`config.mk`:
```
export PLATFORM = asap7
export DESIGN_NAME = ddr_capture_seq
export DESIGN_NICKNAME = d
export VERILOG_FILES = /design/src/rtl/ddr_capture_seq.sv
export SDC_FILE = /design/constraint.sdc
export NUM_CORES = 1
export LEC_CHECK = 0
export BUFFER_PORTS_ARGS = -buffer_cell BUFx2_ASAP7_75t_R
export CORE_ASPECT_RATIO = 2
export CORE_MARGIN = 0.75
export CORE_UTILIZATION = 48
export CORNER = BC
export CTS_CLUSTER_SIZE = 24
export DETAILED_ROUTE_END_ITERATION = 7
export PLACE_DENSITY = 0.79
export SYNTH_ARGS = -nofsm -noshare
export SYNTH_HDL_FRONTEND = slang
export SYNTH_SLANG_ARGS = --single-unit
```
`constraint.sdc`:
```
# times in ps, capacitances in fF
create_clock -name clk_i -period 190 [get_ports clk_i]
set_input_delay 9.5 -clock clk_i [delete_from_list [all_inputs] [get_ports clk_i]]
set_output_delay 9.5 -clock clk_i [all_outputs]
set_load 1 [all_outputs]
```
`src/rtl/ddr_capture_seq.sv`:
```
// Triggered capture sequencer: streams valid samples into a circular capture
// memory before a trigger, then stores a programmed number of post-trigger
// samples and stops with done_o set.
module ddr_capture_seq #(
  parameter int g_addr_width = 6,
  parameter int g_data_width = 64
) (
  input  logic                    clk_i,
  input  logic                    rst_i,
  input  logic                    arm_i,
  input  logic                    abort_i,
  input  logic                    trig_i,
  input  logic [g_addr_width-1:0] post_count_i,
  input  logic                    sample_valid_i,
  input  logic [g_data_width-1:0] sample_dat_i,
  output logic [g_addr_width-1:0] mem_adr_o,
  output logic                    mem_we_o,
  output logic [g_data_width-1:0] mem_dat_o,
  output logic                    busy_o,
  output logic                    done_o,
  output logic                    wrapped_o,
  output logic [g_addr_width-1:0] trig_adr_o
);

  typedef enum logic [1:0] {S_IDLE, S_PRE, S_POST, S_DONE} state_t;

  state_t                  r_state,   w_state_nx;
  logic [g_addr_width-1:0] r_wptr,    w_wptr_nx;
  logic [g_addr_width-1:0] r_remain,  w_remain_nx;
  logic                    r_tpend,   w_tpend_nx;
  logic                    r_done,    w_done_nx;
  logic                    r_wrapped, w_wrapped_nx;
  logic [g_addr_width-1:0] r_tadr,    w_tadr_nx;
  logic                    r_we,      w_we_nx;
  logic [g_addr_width-1:0] r_adr,     w_adr_nx;
  logic [g_data_width-1:0] r_dat,     w_dat_nx;
  logic                    w_write;
  logic                    w_final;

  // State and datapath registers, cleared asynchronously by rst_i
  always_ff @(posedge clk_i or posedge rst_i) begin
    if (rst_i) begin
      r_state   <= S_IDLE;
      r_wptr    <= '0;
      r_remain  <= '0;
      r_tpend   <= 1'b0;
      r_done    <= 1'b0;
      r_wrapped <= 1'b0;
      r_tadr    <= '0;
      r_we      <= 1'b0;
      r_adr     <= '0;
      r_dat     <= '0;
    end else begin
      r_state   <= w_state_nx;
      r_wptr    <= w_wptr_nx;
      r_remain  <= w_remain_nx;
      r_tpend   <= w_tpend_nx;
      r_done    <= w_done_nx;
      r_wrapped <= w_wrapped_nx;
      r_tadr    <= w_tadr_nx;
      r_we      <= w_we_nx;
      r_adr     <= w_adr_nx;
      r_dat     <= w_dat_nx;
    end
  end

  // Next-state, counter and write-port decode; abort overrides everything
  always_comb begin
    w_state_nx   = r_state;
    w_wptr_nx    = r_wptr;
    w_remain_nx  = r_remain;
    w_tpend_nx   = r_tpend;
    w_done_nx    = r_done;
    w_wrapped_nx = r_wrapped;
    w_tadr_nx    = r_tadr;
    w_we_nx      = 1'b0;
    w_adr_nx     = r_adr;
    w_dat_nx     = r_dat;
    w_write      = 1'b0;
    w_final      = 1'b0;

    if (abort_i) begin
      w_state_nx   = S_IDLE;
      w_done_nx    = 1'b0;
      w_wrapped_nx = 1'b0;
    end else begin
      unique case (r_state)
        S_IDLE, S_DONE: begin
          if (arm_i) begin
            w_state_nx   = S_PRE;
            w_wptr_nx    = '0;
            w_remain_nx  = post_count_i;
            w_tpend_nx   = 1'b0;
            w_done_nx    = 1'b0;
            w_wrapped_nx = 1'b0;
          end
        end
        S_PRE: begin
          if (sample_valid_i) begin
            w_write = 1'b1;
            if (&r_wptr) w_wrapped_nx = 1'b1;
          end
          if (trig_i) begin
            w_tadr_nx = r_wptr;
            if (sample_valid_i) begin
              // Trigger sample written now; a zero post count finishes here
              w_tpend_nx = 1'b0;
              if (r_remain == '0) w_final = 1'b1;
              else                w_state_nx = S_POST;
            end else begin
              // Next valid sample becomes the trigger sample
              w_tpend_nx = 1'b1;
              w_state_nx = S_POST;
            end
          end
        end
        S_POST: begin
          if (sample_valid_i) begin
            w_write = 1'b1;
            if (r_tpend) begin
              w_tpend_nx = 1'b0;
              if (r_remain == '0) w_final = 1'b1;
            end else begin
              w_remain_nx = r_remain - 1'b1;
              if (r_remain == {{(g_addr_width-1){1'b0}}, 1'b1}) w_final = 1'b1;
            end
          end
        end
        default: w_state_nx = S_IDLE;
      endcase
    end

    if (w_final) begin
      w_state_nx = S_DONE;
      w_done_nx  = 1'b1;
    end

    if (w_write) begin
      w_we_nx   = 1'b1;
      w_adr_nx  = r_wptr;
      w_dat_nx  = sample_dat_i;
      w_wptr_nx = r_wptr + 1'b1;
    end
  end

  assign mem_adr_o  = r_adr;
  assign mem_we_o   = r_we;
  assign mem_dat_o  = r_dat;
  assign busy_o     = (r_state == S_PRE) || (r_state == S_POST);
  assign done_o     = r_done;
  assign wrapped_o  = r_wrapped;
  assign trig_adr_o = r_tadr;

endmodule

```
== After elaboration in Yosys (flattened, before gate mapping) ==
Index checks and enable logic that the tools add are counted.

* Register bits after elaboration: 94
* Input port bits: 76

* Multiplexer cells: 39
* Bitwise gates (word level): 1
* Reduce and logical (&&, ||, !) cells: 20
* Equal/unequal tests: 15
* Add/sub/neg operators: 2

{| class="wikitable"
|+ Operator list
! operator !! count
|-
| $mux 6 || 7
|-
| $mux 1 || 21
|-
| $mux 2 || 6
|-
| $pmux 6 s2 || 1
|-
| $reduce_and 4->1 || 3
|-
| $ne 3x3->1 const B || 3
|-
| $reduce_bool 3->1 || 3
|-
| $ne 2x2->1 const B || 4
|-
| $ne 4x4->1 const B || 2
|-
| $add 6x1->6 const B || 1
|-
| $eq 6x1->1 const B || 1
|-
| $logic_not 6->1 || 1
|-
| $reduce_and 3->1 || 2
|-
| $reduce_and 6->1 || 1
|-
| $reduce_bool 2->1 || 3
|-
| $sub 6x1->6 const B || 1
|-
| $ne 5x5->1 const B || 1
|-
| $reduce_and 5->1 || 1
|-
| $eq 2x2->1 const B || 2
|-
| $pmux 1 s2 || 2
|-
| $pmux 2 s2 || 1
|-
| $reduce_bool 4->1 || 1
|-
| $reduce_or 2->1 || 2
|-
| $pmux 1 s3 || 1
|-
| 6 further kinds || 6
|}

== Logic depth before layout (Yosys ltp) ==
Gate-level depths: netlist of the first run.

* Depth after elaboration: 8
* Gate-level depth with buffers: 7

== Least setup slack after synthesis of the first run ==
Ideal clock, no wire load.

* Path type: register -> register
* From: reg r_state[0]
* To: reg r_adr[2], in the netlist mem_adr_o[2]
* Arrival: 174.6 ps
* Data required time: 175.3 ps
* Clock period less this slack: 189.2 ps
* Stages on the path, launching flop included: 7
* Setup time: 14.7 ps
* Slack: 0.8 ps
* Cell sequence: DFFASRHQNx1 -> XNOR2x1 -> OR3x1 -> INVx2 -> BUFx4f -> BUFx3 -> OA21x2

* Longest elaborated chain between the ends: 4

{| class="wikitable"
|+ RTL lines
! element !! RTL line !! text
|-
| start, declared || 27 || <nowiki>state_t r_state, w_state_nx;</nowiki>
|-
| start signal, assigned || 54 || <nowiki>r_state <= w_state_nx;</nowiki>
|-
| $eq 2x1->1 or $eq 2x2->1 (tied branches) || 87 || <nowiki>unique case (r_state)</nowiki>
|-
| $reduce_or 2->1 (no source line) (*) || - ||
|-
| $mux 1 (*) || - ||
|-
| $mux 1 (*) || 82 || <nowiki>if (abort_i) begin</nowiki>
|-
| end signal, assigned || 62 || <nowiki>r_adr <= w_adr_nx;</nowiki>
|-
| end, declared || 35 || <nowiki>logic [g_addr_width-1:0] r_adr, w_adr_nx;</nowiki>
|}

Mark *: on every way between the ends. The rest lies on a longest branch, timed or not.
A chain may end at the register's enable or synchronous reset.

== Final worst setup path of the first run ==
* From: reg r_state[0]
* To: reg r_dat[17], in the netlist mem_dat_o[17]

* Longest elaborated chain between the ends: 4

{| class="wikitable"
|+ RTL lines
! element !! RTL line !! text
|-
| $eq 2x1->1 or $eq 2x2->1 (tied branches) || 87 ||
|-
| $reduce_or 2->1 (no source line) (*) || - ||
|-
| $mux 1 (*) || - ||
|-
| $mux 1 (*) || 82 ||
|-
| end signal, assigned || 63 || <nowiki>r_dat <= w_dat_nx;</nowiki>
|-
| end, declared || 36 || <nowiki>logic [g_data_width-1:0] r_dat, w_dat_nx;</nowiki>
|}

Marked as above.

==> results of run 1 <==
cell type report:
cell class | instances | area (µm²) | area share
timing repair buffer | 338 | 25.41 | 0.2573
tap | 122 | 3.558 | 0.03603
inverter | 97 | 4.301 | 0.04356
clock buffer | 10 | 0.9914 | 0.01004
clock inverter | 6 | 1.050 | 0.01063
tie | 94 | 4.112 | 0.04164
sequential | 94 | 35.63 | 0.3608
multi-input combinational | 232 | 23.69 | 0.2399
logic make-up after synthesis:
| family | Yosys count | share of synthesized area |
|---|---|---|
| adders and majority gates | 1 | 0.001999 |
| AOI/OAI and AO/OA | 117 | 0.1995 |
| and+or+nand+nor | 112 | 0.1537 |
| DFF | 94 | 0.5429 |
| xor gates and xnor gates | 2 | 0.005109 |
| buffers and inverters | 121 | 0.09618 |
| other | 1 | 0.0006664 |
flip-flops by register name, indices dropped and copies added (netlist names):
register,count
r_remain,6
r_wptr,6
r_tpend,1
mem_adr_o,6
mem_dat_o,64
wrapped_o,1
trig_adr_o,6
mem_we_o,1
done_o,1
r_state,2
report_power, final:
group | leakage (nW) | internal, W | switching, W
clock network | 1.23 | 0.000148 | 0.000279
logic | 39.1 | 0.000802 | 0.000641
registers | 11.3 | 0.00122 | 0.000128
through the flow:
step           hold slack, ps  power (W)  worst slack (ps)
6_report                1.282   0.003215           0.09448
2_1_floorplan           10.52   0.002203            0.7720
5_1_grt                0.1476   0.003316           -0.4427
3_3_place_gp            20.41   0.002700             6.486
3_5_place_dp            20.12   0.002723             3.139
4_1_cts                0.5558   0.003205             1.732
per-layer routing:
| layer | up-vias | GRT usage |
|---|---|---|
| M1 | 2154 | - |
| M3 | 481 | 0.2893 |
| M7 | - | 0 |
| M6 | 0 | 0 |
| M5 | 0 | 0.04567 |
| M4 | 140 | 0.02318 |
| M2 | 3074 | 0.2088 |
cell usage after synthesis (2+ instances only):
cell / count / area, µm²
OR2x2: 68 / 5.949
AOI211x1: 2 / 0.3499
AOI21x1: 7 / 0.8165
OAI22x1: 5 / 0.7290
AND4x1: 5 / 0.5103
AO21x1: 4 / 0.3499
AO211x2: 2 / 0.4666
AO32x1: 4 / 0.4666
AND3x1: 7 / 0.6124
BUFx3: 11 / 0.9623
OA211x2: 13 / 1.516
NAND2x1: 13 / 1.137
BUFx4f: 3 / 0.3499
NOR2x1: 2 / 0.1750
AND2x2: 6 / 0.5249
BUFx2: 10 / 0.7290
AND5x1: 4 / 0.4666
INVx2: 2 / 0.1166
DFFASRHQNx1: 94 / 35.63
OAI21x1: 3 / 0.3499
INVx1: 95 / 4.155
OR3x1: 4 / 0.3499
OA21x2: 74 / 7.552
worst max-delay path by stage:
| stage | from | endpoint | slack [ps] |
|---|---|---|---|
| 6_report | r_state[0]$_DFFE_PP0P_ | mem_dat_o[17]$_DFFE_PP0P_ | 0.09 |
| 3_3_place_gp | r_state[0]$_DFFE_PP0P_ | r_remain[5]$_DFFE_PP0P_ | 6 |
| 2_1_floorplan | r_state[0]$_DFFE_PP0P_ | mem_adr_o[2]$_DFFE_PP0P_ | 0.8 |
| 5_1_grt | r_state[0]$_DFFE_PP0P_ | mem_dat_o[20]$_DFFE_PP0P_ | -0.4 |
| 3_5_place_dp | r_state[0]$_DFFE_PP0P_ | r_remain[5]$_DFFE_PP0P_ | 3 |
| 4_1_cts | r_state[0]$_DFFE_PP0P_ | mem_dat_o[0]$_DFFE_PP0P_ | 2 |
worst register-to-register path, stage delays in order, from the launching register on:
cell and delay (ps):
DFFASRHQNx1 53, XNOR2x1 22, OR3x2 31, INVx2 13, BUFx3 29, OA21x2 29
repair_timing:
action / 4_1_cts / 5_1_grt
hold buffers: 154 / 0
cloned: 0 / 0
endpoints found under the setup margin: 3 / 41
endpoints found under the hold margin: 171 / 0
gates resized for setup: 1 / 3
==> impl_metrics.toml, run 1 <==
[status]
outcome = "completed"

[global_route]
grt_pass1_vias = 5877
grt_pass1_wl_um = 2684
overflow = 0
grt_max_degree = 44
grt_usage = 0.1175

[floorplanning]
row_count = 61
die_x_um = 9.768
coreArea_um2 = 136.1
start_util = 0.4824
num_io_pins = 156
dieArea_um2 = 176.2
fp.dieH_um = 18.04

[drt]
vias = 5849
antenna_left = 0
wl_m4_um = 149
via_per_inst = 5.890
wl_per_cell_um = 1.677
drc = 0
wl_m3_um = 956
m2_length_um = 455
drtIter0Drc = 86
wl_um = 1665
dr.pass1.iters = 4
top_layer = "M5"

[critical_path]
rrSetupSlack_ps = 0.09
critPathArrivalTime_ps = 226
endpoint_kind = "flop"
path_buf_inv = 2
worst-path-stages = 5
path_cells = "XNOR2x1 > OR3x2 > INVx2 > BUFx3 > OA21x2"
path_delay_family = "flip-flops"
cp_slowest_cell = "DFFASRHQNx1"
worstSetupPathType = "flop to flop"
critPathLaunchType = "flop"
r2r-end = "mem_dat_o[17]$_DFFE_PP0P_"
worst_r2r_startpoint = "r_state[0]$_DFFE_PP0P_"
cp_max_fo = 23
worstPathRequired_ps = 226
crit_path_max_incr_delay_ps = 53
reg2regPathDepth = 5

[hold_path]
min_path_cells = 4
min-delay-start = "arm_i"
whs_endpoint = "done_o$_DFFE_PP0P_"
hold_path_class = "input port to flop"

[timing]
fin_worst_skew_ps = 3.904
worst_pin_slew_ps = 76.83
drv_slew = 0
setup_tns_ps = 0
fmax_mhz = 5266
period_minus_slack_ps = 189.9
finalHoldViolCount = 0
slew_headroom = 0.7599
setup_violations = 0
fin_crit_sh = 0.9995
rsz0062_at_grt = "true"

[cts]
clock_latency_ps = 49
htree_levels = 3
cts-root-buf = "BUFx4"
cts.path.max_buffers = 2
cts_inserted_buffers = 9
clk_pin_slew_ps = 23
clock-sinks = 94
postCtsSetupBuffers = 0
tritoncts = "built"

[synth]
synthArstFlopShare = 1.000
synth_flop_cell = "DFFASRHQNx1"
syn_inst = 448
syn_avg_cell_area_um2 = 0.1465
synth_seq_cells = 94
ys_types = 33
synth_area_um2 = 65.64
ys_warn_count = 1
ys_seq_area_frac = 0.5429

[placement]
gp_congestion = 0.6080
portBuffers = 155
placed_area_um2 = 85.42
hpwl_um = 1191
dp_cells = 823

[finish]
final_nets = 942
stdcell_area_um2 = 98.75
mostFrequentLayoutCells = "BUFx2, DFFASRHQNx1, TIEHIx1, INVx1, OA21x2"
nFillCells = 610
area_delta_synth_final_pct = 50.44
layout_commonest_cell = "BUFx2"
utilization = 0.7257
final_layout_size_suffix_gt1_frac = 0.6062
diodes = 0
final_cells = 993

[flow_run]
cap_violations = 0

[power_and_ir_drop]
irDropWorstVdd_v = 0.007988
powerDensity_nw_per_um2 = 32560
power.leakage_nw = 51.62
(Power assumes the default switching activity.)
==> run 2: changes to the inputs <==
--- a/config.mk
+++ b/config.mk
@@ -6,13 +6,16 @@
 export NUM_CORES = 1
 export LEC_CHECK = 0
 export BUFFER_PORTS_ARGS = -buffer_cell BUFx2_ASAP7_75t_R
+export CELL_PAD_IN_SITES_DETAIL_PLACEMENT = 0
+export CELL_PAD_IN_SITES_GLOBAL_PLACEMENT = 2
 export CORE_ASPECT_RATIO = 2
 export CORE_MARGIN = 0.75
-export CORE_UTILIZATION = 48
+export CORE_UTILIZATION = 31
 export CORNER = BC
 export CTS_CLUSTER_SIZE = 24
 export DETAILED_ROUTE_END_ITERATION = 7
-export PLACE_DENSITY = 0.79
+export PLACE_DENSITY_LB_ADDON = 0.1
+export SETUP_SLACK_MARGIN = 15.0
 export SYNTH_ARGS = -nofsm -noshare
 export SYNTH_HDL_FRONTEND = slang
 export SYNTH_SLANG_ARGS = --single-unit
==> impl_metrics.toml, run 2 (synthesis results as in run 1) <==
[finish]
final_layout_size_suffix_gt1_frac = 0.6225
final_cells = 1040
mostFrequentLayoutCells = "BUFx2, DFFASRHQNx1, TIEHIx1, INVx1, OA21x2"
stdcell_area_um2 = 104.2
regArea_um2 = 35.63
multi_input_area_um2 = 24.42
layout_commonest_cell = "BUFx2"
area_delta_synth_final_pct = 58.71
final_nets = 961
nFillCells = 1203
utilization = 0.5014
diodes = 0
largest_reg_flops = 64

[cts]
cts.path.max_buffers = 2
cts-root-buf = "BUFx4"
clock_latency_ps = 50
tritoncts = "built"
htree_levels = 3
cts_inserted_buffers = 9
clk_pin_slew_ps = 22
clock-sinks = 94

[global_route]
grtUsagem2 = 0.1492
grt-busiest-layer = "M3"
overflow = 0
grt_max_degree = 39
use_m4 = 0.02695
grt_usage = 0.08331
grt_use_m3 = 0.1942
grt_pass1_vias = 5769
grt_pass1_wl_um = 2716

[timing]
worst_pin_slew_ps = 54.41
fin_crit_sh = 0.9816
rsz0062_at_grt = "true"
finalHoldViolCount = 0
setup_violations = 0
holdWs_ps = 4.384
slew_headroom = 0.8300
period_minus_slack_ps = 186.5
fmax_mhz = 5362
fin_worst_skew_ps = 3.659
setup_tns_ps = 0
drv_slew = 0

[power_and_ir_drop]
power.leakage_nw = 59.08
powerDensity_nw_per_um2 = 32240
irDropWorstVdd_v = 0.01070

[drt]
dr.pass1.iters = 4
wl_um = 1759
vias = 5600
wl_m3_um = 984
drc = 0
via_per_inst = 5.385
wl_per_cell_um = 1.691
m2_length_um = 566
wl_m4_um = 110
antenna_left = 0
drtIter0Drc = 72

[floorplanning]
die_x_um = 11.79
start_util = 0.3159
dieArea_um2 = 260.3
row_count = 75
num_io_pins = 156
coreArea_um2 = 207.8
fp.dieH_um = 22.08

[placement]
hpwl_um = 1208
dp_cells = 849
placed_area_um2 = 86.62
portBuffers = 155
gp_congestion = 0.5602

[critical_path]
critPathLaunchType = "flop"
worstPathRequired_ps = 227
endpoint_kind = "flop"
critPathArrivalTime_ps = 224
worstSetupPathType = "flop to flop"
cp_max_fo = 8

[flow_run]
cap_violations = 0

[hold_path]
hold_path_class = "input port to flop"

[status]
outcome = "completed"
-- run 2: cell types whose count changed in the layout (fill, tap and decap cells not counted), moves of 3 or more --
cell and change:
BUFx12f +5, BUFx8 +5, BUFx3 +4, BUFx6f +4, AND5x1 -3, AND5x2 +3
-- run 2: layout make-up --
| type | count | share of cell area |
|---|---|---|
| Clock buffer | 15 | 0.01903 |
| Clock inverter | 1 | 0.0008397 |
| Inverter | 97 | 0.04185 |
| Multi-Input combinational cell | 232 | 0.2344 |
| Sequential cell | 94 | 0.3421 |
| Tap cell | 150 | 0.04199 |
| Tie cell | 94 | 0.03947 |
| Timing Repair Buffer | 357 | 0.2803 |
-- run 2: layer usage --
metal  up-vias  part of all wire
M1        2192                 -
M3         249              0.56
M7           -                 0
M5           0             0.056
M4         101             0.063
M2        3058              0.32
M6           0                 0
-- run 2: worst max-delay path: stages (launching register included) --
cell         delay (ps)
DFFASRHQNx1          50
BUFx3                18
BUFx6f               14
AND2x4               14
AO32x2               33
OA211x2              34
OAI22x1               9
-- run 2: worst paths after layout --
kind / startpoint / to / slack (ps) / cells past startpoint
worst max-delay path: r_state[0]$_DFFE_PP0P_ / r_remain[4]$_DFFE_PP0P_ / 4 / 6
max in group asynchronous: rst_i / mem_dat_o[62]$_DFFE_PP0P_ / 160 / 5
worst max register to register: r_state[0]$_DFFE_PP0P_ / r_remain[4]$_DFFE_PP0P_ / 4 / 6
worst min-delay path: post_count_i[2] / r_remain[2]$_DFFE_PP0P_ / 4 / 6
min in group asynchronous: rst_i / mem_dat_o[14]$_DFFE_PP0P_ / 5 / 5
worst min register to register: mem_adr_o[0]$_DFFE_PP0P_ / mem_adr_o[0]$_DFFE_PP0P_ / 39 / 1
-- run 2: power by group --
| part | switching [W] | leakage, nW | internal (W) |
|---|---|---|---|
| clock network | 0.000249 | 1.71 | 0.000264 |
| logic | 0.000647 | 46.1 | 0.000858 |
| registers | 0.000122 | 11.3 | 0.00122 |
-- run 2: what timing repair did --
action,CTS,global route
gates cloned,3,5
gates resized for setup,16,14
hold endpoints to repair,91,0
setup buffers,9,3
hold buffers,155,0
pin swaps,7,19
setup endpoints to repair,83,85
-- run 2: metrics by stage --
| step | setup slack [ps] | total power, W |
|---|---|---|
| after floorplan | 6.295 | 0.002211 |
| after global placement | 5.067 | 0.002720 |
| after detailed placement | 3.097 | 0.002727 |
| after CTS | 5.010 | 0.003360 |
| after global routing | -0.5337 | 0.003487 |
| final | 3.504 | 0.003359 |
